$ cat src/rtl/mac_stream_feeder_if.sv
// mac_stream_feeder_if: operand/result bus between the stream feeder and the MAC.
//   vinput / vinput_tvalid / vinput_tlast : vector beat stream (feeder -> MAC)
//   M_row / M_row_tvalid / M_row_tlast    : matrix beat stream, A 64-bit lanes (feeder -> MAC)
//   beta_tvalid / beta                    : final accumulation result (MAC -> feeder)
// There is no tready: the MAC must accept one beat per cycle.
interface mac_stream_feeder_if #(
  parameter int unsigned A = 2
);
  logic [63:0]     vinput;
  logic            vinput_tvalid;
  logic            vinput_tlast;
  logic [A*64-1:0] M_row;
  logic            M_row_tvalid;
  logic            M_row_tlast;
  logic            beta_tvalid;
  logic [A*64-1:0] beta;

  modport master (
    output vinput, vinput_tvalid, vinput_tlast,
    output M_row, M_row_tvalid, M_row_tlast,
    input  beta_tvalid, beta
  );

  modport slave (
    input  vinput, vinput_tvalid, vinput_tlast,
    input  M_row, M_row_tvalid, M_row_tlast,
    output beta_tvalid, beta
  );
endinterface

$ cat src/rtl/mac_stream_feeder.sv
// mac_stream_feeder: source end of the MAC operand interface.
// Holds a J-entry operand vector and a J-beat matrix (A lanes per beat) in local RAM. On start
// it streams len gap-free beats onto the MAC bus (tlast on the final beat), then waits for the
// MAC's beta_tvalid, captures beta into result and pulses done.
// Ports:
//   clk, rst                       clock, asynchronous active-high reset
//   v_wr_en/v_wr_addr/v_wr_data    vector RAM write (IDLE only, addr < J)
//   m_wr_en/m_wr_addr/m_wr_data    matrix RAM write (IDLE only, addr < J)
//   start, len                     run request; len sampled with start, legal 1..J
//   busy                           high from accepted start until done
//   cfg_err                        one-cycle pulse when start is rejected for a bad len
//   mac                            MAC bus (master side)
//   result, done                   captured beta, one-cycle capture pulse
module mac_stream_feeder #(
  parameter int unsigned J = 14,
  parameter int unsigned A = 2,
  localparam int unsigned J_WIDTH = $clog2(J) + 1
) (
  input  logic                   clk,
  input  logic                   rst,
  input  logic                   v_wr_en,
  input  logic [J_WIDTH-1:0]     v_wr_addr,
  input  logic [63:0]            v_wr_data,
  input  logic                   m_wr_en,
  input  logic [J_WIDTH-1:0]     m_wr_addr,
  input  logic [A*64-1:0]        m_wr_data,
  input  logic                   start,
  input  logic [J_WIDTH-1:0]     len,
  output logic                   busy,
  output logic                   cfg_err,
  mac_stream_feeder_if.master    mac,
  output logic [A*64-1:0]        result,
  output logic                   done
);

  // RAM index width; the J_WIDTH-wide addresses are range-checked before slicing.
  localparam int unsigned AW = (J > 1) ? $clog2(J) : 1;
  localparam logic [J_WIDTH-1:0] JMax = J_WIDTH'(J);

  typedef enum logic [1:0] {StIdle, StStream, StWait, StDone} state_e;

  state_e state_q, state_d;

  logic [J_WIDTH-1:0] k_q, k_d;
  logic [J_WIDTH-1:0] len_q, len_d;
  logic               tvalid_q, tvalid_d;
  logic               tlast_q, tlast_d;
  logic               cfg_err_q, cfg_err_d;
  logic               rd_en;
  logic               capture;
  logic               last_beat;
  logic               v_we, m_we;

  logic [63:0]     v_mem [J];
  logic [A*64-1:0] m_mem [J];

  logic [63:0]     vinput_q;
  logic [A*64-1:0] m_row_q;
  logic [A*64-1:0] result_q;

  // Writes only while idle, so a run always streams a stable snapshot of the RAM.
  assign v_we = v_wr_en && (state_q == StIdle) && (v_wr_addr < JMax);
  assign m_we = m_wr_en && (state_q == StIdle) && (m_wr_addr < JMax);

  always_ff @(posedge clk) begin
    if (v_we) v_mem[v_wr_addr[AW-1:0]] <= v_wr_data;
    if (m_we) m_mem[m_wr_addr[AW-1:0]] <= m_wr_data;
  end

  assign last_beat = (k_q == len_q - J_WIDTH'(1));

  always_ff @(posedge clk or posedge rst) begin
    if (rst) begin
      state_q <= StIdle;
    end else begin
      state_q <= state_d;
    end
  end

  always_comb begin
    state_d   = state_q;
    k_d       = k_q;
    len_d     = len_q;
    tvalid_d  = 1'b0;
    tlast_d   = 1'b0;
    cfg_err_d = 1'b0;
    rd_en     = 1'b0;
    capture   = 1'b0;
    unique case (state_q)
      StIdle: begin
        if (start) begin
          if ((len != '0) && (len <= JMax)) begin
            len_d   = len;
            k_d     = '0;
            state_d = StStream;
          end else begin
            cfg_err_d = 1'b1;
          end
        end
      end
      StStream: begin
        // Read issued now; the beat and its flags appear on the bus next cycle.
        rd_en    = 1'b1;
        tvalid_d = 1'b1;
        tlast_d  = last_beat;
        if (last_beat) begin
          state_d = StWait;
        end else begin
          k_d = k_q + J_WIDTH'(1);
        end
      end
      StWait: begin
        if (mac.beta_tvalid) begin
          capture = 1'b1;
          state_d = StDone;
        end
      end
      StDone: begin
        state_d = StIdle;
      end
      default: begin
        state_d = StIdle;
      end
    endcase
  end

  always_ff @(posedge clk or posedge rst) begin
    if (rst) begin
      k_q       <= '0;
      len_q     <= '0;
      tvalid_q  <= 1'b0;
      tlast_q   <= 1'b0;
      cfg_err_q <= 1'b0;
      vinput_q  <= '0;
      m_row_q   <= '0;
      result_q  <= '0;
    end else begin
      k_q       <= k_d;
      len_q     <= len_d;
      tvalid_q  <= tvalid_d;
      tlast_q   <= tlast_d;
      cfg_err_q <= cfg_err_d;
      // Data holds its last value between runs; only tvalid qualifies it.
      if (rd_en) begin
        vinput_q <= v_mem[k_q[AW-1:0]];
        m_row_q  <= m_mem[k_q[AW-1:0]];
      end
      if (capture) result_q <= mac.beta;
    end
  end

  assign busy    = (state_q == StStream) || (state_q == StWait);
  assign done    = (state_q == StDone);
  assign cfg_err = cfg_err_q;
  assign result  = result_q;

  assign mac.vinput        = vinput_q;
  assign mac.vinput_tvalid = tvalid_q;
  assign mac.vinput_tlast  = tlast_q;
  assign mac.M_row         = m_row_q;
  assign mac.M_row_tvalid  = tvalid_q;
  assign mac.M_row_tlast   = tlast_q;

endmodule

$ cat src/flat_wrapper.sv
// flat-port wrapper written by rule: the top's interface ports become plain ports
module mac_stream_feeder_flat 
#(
  parameter int unsigned J = 14,
  parameter int unsigned A = 2,
  localparam int unsigned J_WIDTH = $clog2(J) + 1
)
  (clk, rst, v_wr_en, v_wr_addr, v_wr_data, m_wr_en, m_wr_addr, m_wr_data, start, len, busy, cfg_err, result, done, mac_vinput, mac_vinput_tvalid, mac_vinput_tlast, mac_M_row, mac_M_row_tvalid, mac_M_row_tlast, mac_beta_tvalid, mac_beta);
  mac_stream_feeder_if #(.A(A)) mac_i ();
  input  logic clk;
  input  logic rst;
  input  logic v_wr_en;
  input  logic [J_WIDTH-1:0] v_wr_addr;
  input  logic [63:0] v_wr_data;
  input  logic m_wr_en;
  input  logic [J_WIDTH-1:0] m_wr_addr;
  input  logic [A*64-1:0] m_wr_data;
  input  logic start;
  input  logic [J_WIDTH-1:0] len;
  output logic busy;
  output logic cfg_err;
  output logic [A*64-1:0] result;
  output logic done;
  output wire logic [$bits(mac_i.vinput)-1:0] mac_vinput;
  output wire logic [$bits(mac_i.vinput_tvalid)-1:0] mac_vinput_tvalid;
  output wire logic [$bits(mac_i.vinput_tlast)-1:0] mac_vinput_tlast;
  output wire logic [$bits(mac_i.M_row)-1:0] mac_M_row;
  output wire logic [$bits(mac_i.M_row_tvalid)-1:0] mac_M_row_tvalid;
  output wire logic [$bits(mac_i.M_row_tlast)-1:0] mac_M_row_tlast;
  input wire logic [$bits(mac_i.beta_tvalid)-1:0] mac_beta_tvalid;
  input wire logic [$bits(mac_i.beta)-1:0] mac_beta;
  assign mac_vinput = mac_i.vinput;
  assign mac_vinput_tvalid = mac_i.vinput_tvalid;
  assign mac_vinput_tlast = mac_i.vinput_tlast;
  assign mac_M_row = mac_i.M_row;
  assign mac_M_row_tvalid = mac_i.M_row_tvalid;
  assign mac_M_row_tlast = mac_i.M_row_tlast;
  assign mac_i.beta_tvalid = mac_beta_tvalid;
  assign mac_i.beta = mac_beta;
  mac_stream_feeder #(.J(J), .A(A)) u_core (.clk(clk), .rst(rst), .v_wr_en(v_wr_en), .v_wr_addr(v_wr_addr), .v_wr_data(v_wr_data), .m_wr_en(m_wr_en), .m_wr_addr(m_wr_addr), .m_wr_data(m_wr_data), .start(start), .len(len), .busy(busy), .cfg_err(cfg_err), .mac(mac_i), .result(result), .done(done));
endmodule
$ cat config.mk
export PLATFORM = ihp-sg13g2
export DESIGN_NAME = mac_stream_feeder_flat
export DESIGN_NICKNAME = d
export VERILOG_FILES = /design/src/rtl/mac_stream_feeder_if.sv /design/src/rtl/mac_stream_feeder.sv /design/src/flat_wrapper.sv
export SDC_FILE = /design/constraint.sdc
export NUM_CORES = 2
export LEC_CHECK = 0
export BUFFER_PORTS_ARGS = -buffer_cell sg13g2_buf_1
export CAP_MARGIN = 20
export CORE_MARGIN = 25
export CORE_UTILIZATION = 45
export CTS_BUF_LIST = sg13g2_buf_16
export DETAILED_ROUTE_END_ITERATION = 10
export SYNTH_ARGS = -nofsm -noshare
export SYNTH_HDL_FRONTEND = slang
export SYNTH_SLANG_ARGS = --single-unit
$ cat constraint.sdc
create_clock -name clk -period 9.46 [get_ports clk]
set_input_delay 1.892 -clock clk [delete_from_list [all_inputs] [get_ports clk]]
set_output_delay 1.892 -clock clk [all_outputs]
set_load 0.02 [all_outputs]
# Word-level counts from Yosys, hierarchy flattened
# Memories as Yosys holds them, arrays and structs flattened. A register that Yosys moved wholly into a read port is not among the register bits.
# Index checks and enable logic that the tools add are counted.
[totals] register_bits=143 latch_bits=0 ram_bits=2688 romBits=0 in_bits=341 output_inout_bits=327 elab_cells=55 memories=2
[classes] add_sub_neg=2 multipliers=0 div_mod_pow=0 n_lt_le_gt_ge=3 eq_ne=9 n_shift=0 muxes=20 bitwise_logic=0 reduce_logical=12
[memory_table] memory="u_core.m_mem" words=14 word_bits=128 rd=1 rd_ports_with_merged_regs=1 wr=1 line="mac_stream_feeder.sv:55" rtl="logic [A*64-1:0] m_mem [J];"
[memory_table] memory="u_core.v_mem" words=14 word_bits=64 rd=1 rd_ports_with_merged_regs=1 wr=1 line="mac_stream_feeder.sv:54" rtl="logic [63:0] v_mem [J];"
[op_table] op="$mux W5" n=3
[op_table] op="$mux W1" n=11
[op_table] op="$lt A5 B4 Y1 const B" n=2
[op_table] op="$pmux W5 S2" n=1
[op_table] op="$mux W2" n=4
[op_table] op="$ne A2 B2 Y1 const B" n=4
[op_table] op="$pmux W2 S4" n=1
[op_table] op="$reduce_and A4 Y1" n=2
[op_table] op="$add A5 B1 Y5 const B" n=1
[op_table] op="$eq A5 B5 Y1" n=1
[op_table] op="$le A5 B4 Y1 const B" n=1
[op_table] op="$logic_and A1 B1 Y1" n=5
[op_table] op="$reduce_bool A5 Y1" n=1
[op_table] op="$sub A5 B1 Y5 const B" n=1
[op_table] op="$eq A2 B2 Y1 const B" n=2
[op_table] op="$reduce_and A3 Y1" n=1
[op_table] op="$eq A2 B1 Y1 const B" n=1
[op_table] op="$logic_not A2 Y1" n=1
[op_table] op="$ne A2 B1 Y1 const B" n=1
[op_table] op="$reduce_bool A2 Y1" n=1
[op_table] op="$logic_or A1 B1 Y1" n=1

# Depth between registers and ports, before layout
[logic_depth] depth_word=5 mapped_depth=10 depth_no_buf=6

# Worst setup path before layout
# OpenSTA, ideal clock, no wires.
[synth_timing] path_type="input to register" startpoint="input port v_wr_en" endpoint="memory u_core.v_mem[2][13]" setup_time_ps=118 arrival_ps=2887 required_ps=9342 slack_ps=6455 cell_stages=10 n_path_buf=4 path_cell_list="inv_1 -> nor4_2 -> nor2b_2 -> nor2b_2 -> buf_8 -> nand3b_1 -> buf_4 -> buf_16 -> buf_16 -> mux2_1"
[synth_via] elab_chain_cells=4
[synth_rtl] item="start: declaration" line="flat_wrapper.sv:12" rtl="input logic v_wr_en;"
[synth_rtl] item="$logic_and A1 B1 Y1 (2 in series)" line="mac_stream_feeder.sv:62" rtl="assign v_we = v_wr_en && (state_q == StIdle) && (v_wr_addr < JMax);"
[synth_rtl] item="$mux W1" line="mac_stream_feeder.sv:66" rtl="if (v_we) v_mem[v_wr_addr[AW-1:0]] <= v_wr_data;"
[synth_rtl] item="$mux W1 (not written as such)" line="mac_stream_feeder.sv:66"
[synth_rtl] item="end: declaration" line="mac_stream_feeder.sv:54"
# No other way between the ends.

# Worst setup path in the final report
[layout_timing] startpoint="input port m_wr_en" endpoint="memory u_core.m_mem[9][78] in the netlist's numbering"
[layout_via] elab_chain_cells=4
[layout_rtl] item="start: declaration" line="flat_wrapper.sv:15" rtl="input logic m_wr_en;"
[layout_rtl] item="$logic_and A1 B1 Y1 (2 in series)" line="mac_stream_feeder.sv:63" rtl="assign m_we = m_wr_en && (state_q == StIdle) && (m_wr_addr < JMax);"
[layout_rtl] item="$mux W1" line="mac_stream_feeder.sv:67" rtl="if (m_we) m_mem[m_wr_addr[AW-1:0]] <= m_wr_data;"
[layout_rtl] item="$mux W1 (not written as such)" line="mac_stream_feeder.sv:67"
[layout_rtl] item="end: declaration" line="mac_stream_feeder.sv:55"
# No other way between the ends.

==> results.rst <==
.. list-table::
   :header-rows: 1

   * - Metric
     - Value
   * - Count of nets after finishing
     - 12300
   * - Multiplexer fraction of the synthesized cell area
     - between 30% and 40%
   * - Number of max-cap violations
     - 0
   * - Period Utilization, post-route
     - 45.4%
   * - HPWL after detailed placement
     - approximately 360000 um
   * - Type of element launching the critical path
     - input pin
   * - Violated checks
     - max-fanout violations
   * - Slew HR
     - roughly three fifths
   * - Type of the setup path with the least slack
     - input pin to register
   * - Number of hold-slack violations in the final timing report
     - 0
   * - CTS Buf Count
     - 447
   * - Post-cts gate resize count
     - 0
   * - Final sum of negative setup slack
     - 0 ns
   * - Cells on Worst Hold Path
     - 1
   * - #FFs+latches synth
     - approximately 3000
   * - Endpoint type of the worst setup path
     - register
   * - Share of the synthesized area in the top cell type
     - about three fifths
   * - Area of the core
     - between 500000 and 600000 sq um
   * - Total area of multi-input combinational cells
     - around 89000 sq um
   * - Static leakage power
     - between 15000 and 20000 nW
   * - Buf+Inv Stages, Crit Path
     - 7
   * - Register area
     - 148000 sq um
   * - Fmax
     - 233 MHz
   * - Top fanout value on the critical path
     - 8
   * - Initial core utilization
     - 45.2%
   * - Final max-slew violation count
     - 0
   * - H-Tree Depth
     - 6
   * - Sequential area share after synthesis
     - 59.4%
   * - Yosys synthesis warning count
     - 1
   * - Total die area
     - 631000 sq um
   * - Number of DRC markers in iteration 0
     - ~2800
   * - Pin count of the biggest net entering global routing
     - 17
   * - Number of standard-cell rows in the floorplan
     - between 150 and 200
   * - Slowest-stage cell, CP
     - sg13g2_buf_1
   * - Compound-Gate Fraction of Synth Area
     - less than 1%
   * - Drt wl/cell
     - about 40 um
   * - Setup bufs post-CTS
     - 0
   * - Clock buffer depth
     - 4
   * - Count of different cell masters after synthesis
     - 37
   * - Leading area contributor after synthesis
     - sg13g2_dfrbpq_1
   * - Via count of the first global-routing pass
     - just over 80000
   * - RSZ-0062 raised after global routing
     - no
   * - Global placement routability congestion
     - 0.556
   * - Outcome
     - finished, violations left
   * - Power consumption
     - about 38 mW
   * - Ranking of synthesized cells by area
     - sg13g2_dfrbpq_1 59%, sg13g2_mux2_1 23%, sg13g2_mux4_1 12%
   * - Routed vias
     - slightly above 70000
   * - Skew final
     - approximately 0.014 ns
   * - Sum of overflow across all layers after global routing
     - 0
   * - Fill count
     - approximately 27000
   * - First-pass detailed-route iteration total
     - 5
   * - Final WL
     - about 480000 um
   * - Power per cell area
     - 132 nW/um^2
   * - N_taps
     - 0
   * - Die Y
     - between 700 and 800 um
   * - Area overhead of the layout relative to synthesis
     - 16.0%
   * - CTS Sinks
     - slightly above 3000
   * - Gr usage total
     - under 10%
   * - Number of remaining DRC errors
     - 0
   * - Simple-gate area share of the yosys netlist
     - less than 1%
   * - CP Data Arrival Time
     - 4.67 ns
   * - HP Class
     - register to register
   * - Post-synthesis instance total
     - 8078
   * - CP peak stage delay
     - between 0.4 and 0.5 ns
   * - Critical Path RT
     - around 9.8 ns
   * - Pins over their fanout limit
     - 4
   * - Critical path's most frequent cell
     - sg13g2_buf_1
   * - Final Setup Violations
     - 0
   * - Commonest non-fill, non-tap cell in the layout
     - sg13g2_mux2_1
   * - Cell-by-cell listing of the critical path
     - buf_1 -> inv_1 -> nor4_2 -> nand3b_1 -> nor2_1 -> buf_1 -> buf_1 -> buf_1 -> buf_1 -> buf_1 -> mux2_1
   * - Combinational family with the most area after synthesis
     - multiplexers
   * - Clock transition at the registers of the reported paths
     - around 0.020 ns
   * - Width of the die
     - between 700 and 800 um
   * - XOR/XNOR share of the synthesized area
     - less than 1%
   * - Share of final-layout standard cells stronger than drive strength 1
     - roughly 4.0%
   * - Post-synthesis average cell area
     - around 31 sq um
   * - Cell count of the worst reg-to-reg path
     - 11
   * - Peak supply drop
     - ~2600 uV
   * - Top Family by Delay on Critical Path
     - buffers and inverters
   * - Most frequent cells in the layout
     - 3205 x sg13g2_mux2_1, 3023 x sg13g2_dfrbpq_1, 2688 x sg13g2_tiehi, 1701 x sg13g2_buf_1, 768 x sg13g2_mux4_1
   * - Count of input and output buffers
     - 667
   * - Number of antenna-violating nets in the routed design
     - 0
   * - Slew of the pin with the lowest slew margin
     - between 0.9 and 1 ns
   * - Total of hold buffers inserted after clock tree synthesis
     - 0
   * - Critical path depth in cells
     - 11
   * - Wire length of the first global-routing pass
     - between 600000 and 700000 um
   * - Initial antenna violation count
     - 44
   * - Total I/O pin count
     - approximately 670
   * - Clock insertion delay at the later pin of the skew report
     - approximately 0.51 ns
   * - Min cycle time layout
     - ~4.3 ns
   * - Routed vias/inst
     - between 6 and 7
   * - TritonCTS clock tree
     - done
   * - Root Driver
     - sg13g2_buf_16
   * - Summed instance area of the synthesized netlist
     - around 250000 sq um
## synthesized netlist by cell type, drive strengths merged
| library cell | instances |
|---|---|
| a22oi | 2 |
| nor2 | 21 |
| a21oi | 2 |
| a221oi | 1 |
| mux2 | 3205 |
| tiehi | 1 |
| nand2 | 12 |
| nand4 | 2 |
| a21o | 1 |
| and4 | 2 |
| or3 | 4 |
| and2 | 2 |
| or4 | 2 |
| nor2b | 5 |
| or2 | 2 |
| inv | 8 |
| nor4 | 4 |
| nand3 | 11 |
| nand2b | 7 |
| nor3 | 8 |
| xnor2 | 3 |
| buf | 964 |
| and3 | 2 |
| o21ai | 8 |
| dfrbpq | 3023 |
| mux4 | 768 |
| nand3b | 8 |
## through the flow
stage | area, sq um | cells | hold WS [ns] | util (%) | setup slack [ns]
global route | 289000 | 12000 | 0.301 | 52.5 | 4.85
detailed placement | 269000 | 11500 | 0.280 | 48.8 | 4.38
floorplan | 269000 | 10800 | 0.265 | - | 1.72
finish | 289000 | 12000 | 0.287 | 52.5 | 5.17
global placement | 269000 | 11500 | 0.275 | 48.8 | 4.37
CTS | 289000 | 12000 | 0.289 | 52.5 | 5.10
## power breakdown
part / total (mW) / internal (mW) / switching [mW]
Clock: 10.7 / 6.95 / 3.78
Combinational: 7.53 / 4.65 / 2.88
Sequential: 19.8 / 19.3 / 0.495
## cell families (layout without fill, tap and decap cells)
logic type,after synthesis,count (layout)
AND/OR/NAND/NOR,92,92
AO/OA/AOI/OAI,14,14
XOR/XNOR,3,3
flip-flops,3023,3023
multiplexers,3973,3973
other,1,2689
buffers and inverters,972,2169
## per-layer routing
| metal | global-route usage, % | wire length (um) | share of wire (%) |
|---|---|---|---|
| Metal4 | 0.0738 | 3320 | 0.70 |
| Metal5 | 0 | 372 | 0.078 |
| Metal2 | 22.1 | 253000 | 53 |
| Metal3 | 16.0 | 220000 | 46 |
## sequential cells by signal (all words and copies together) (netlist names)
name                     flops
u_core.m_mem              1792
u_core.v_mem               896
u_core.mac.M_row           128
u_core.result              128
u_core.mac.vinput           64
u_core.k_q                   5
u_core.len_q                 5
u_core.state_q               2
u_core.cfg_err               1
u_core.mac.M_row_tlast       1
u_core.mac.M_row_tvalid      1
## final timing paths
path | slack, ns | to | from
worst max-delay path | 5.17 | u_core.m_mem[9][78] | m_wr_en
worst min-delay path | 0.29 | u_core.len_q[4] | u_core.len_q[4]
worst max register to register | 5.48 | u_core.mac.vinput[25] | u_core.k_q[0]
worst min register to register | 0.29 | u_core.len_q[4] | u_core.len_q[4]
max in group asynchronous | 5.87 | u_core.result[12] | rst
min in group asynchronous | 2.07 | u_core.result[24] | rst
## layout make-up
type	instances	area share, %
Antenna cell	1	0.00188
Clock buffer	453	7.11
Clock inverter	1	0.00188
Inverter	8	0.0157
Multi-Input combinational cell	4082	30.6
Sequential cell	3023	51.2
Tie cell	2688	6.75
Timing Repair Buffer	1707	4.29
Note: power is estimated with default switching activity, not from simulation.
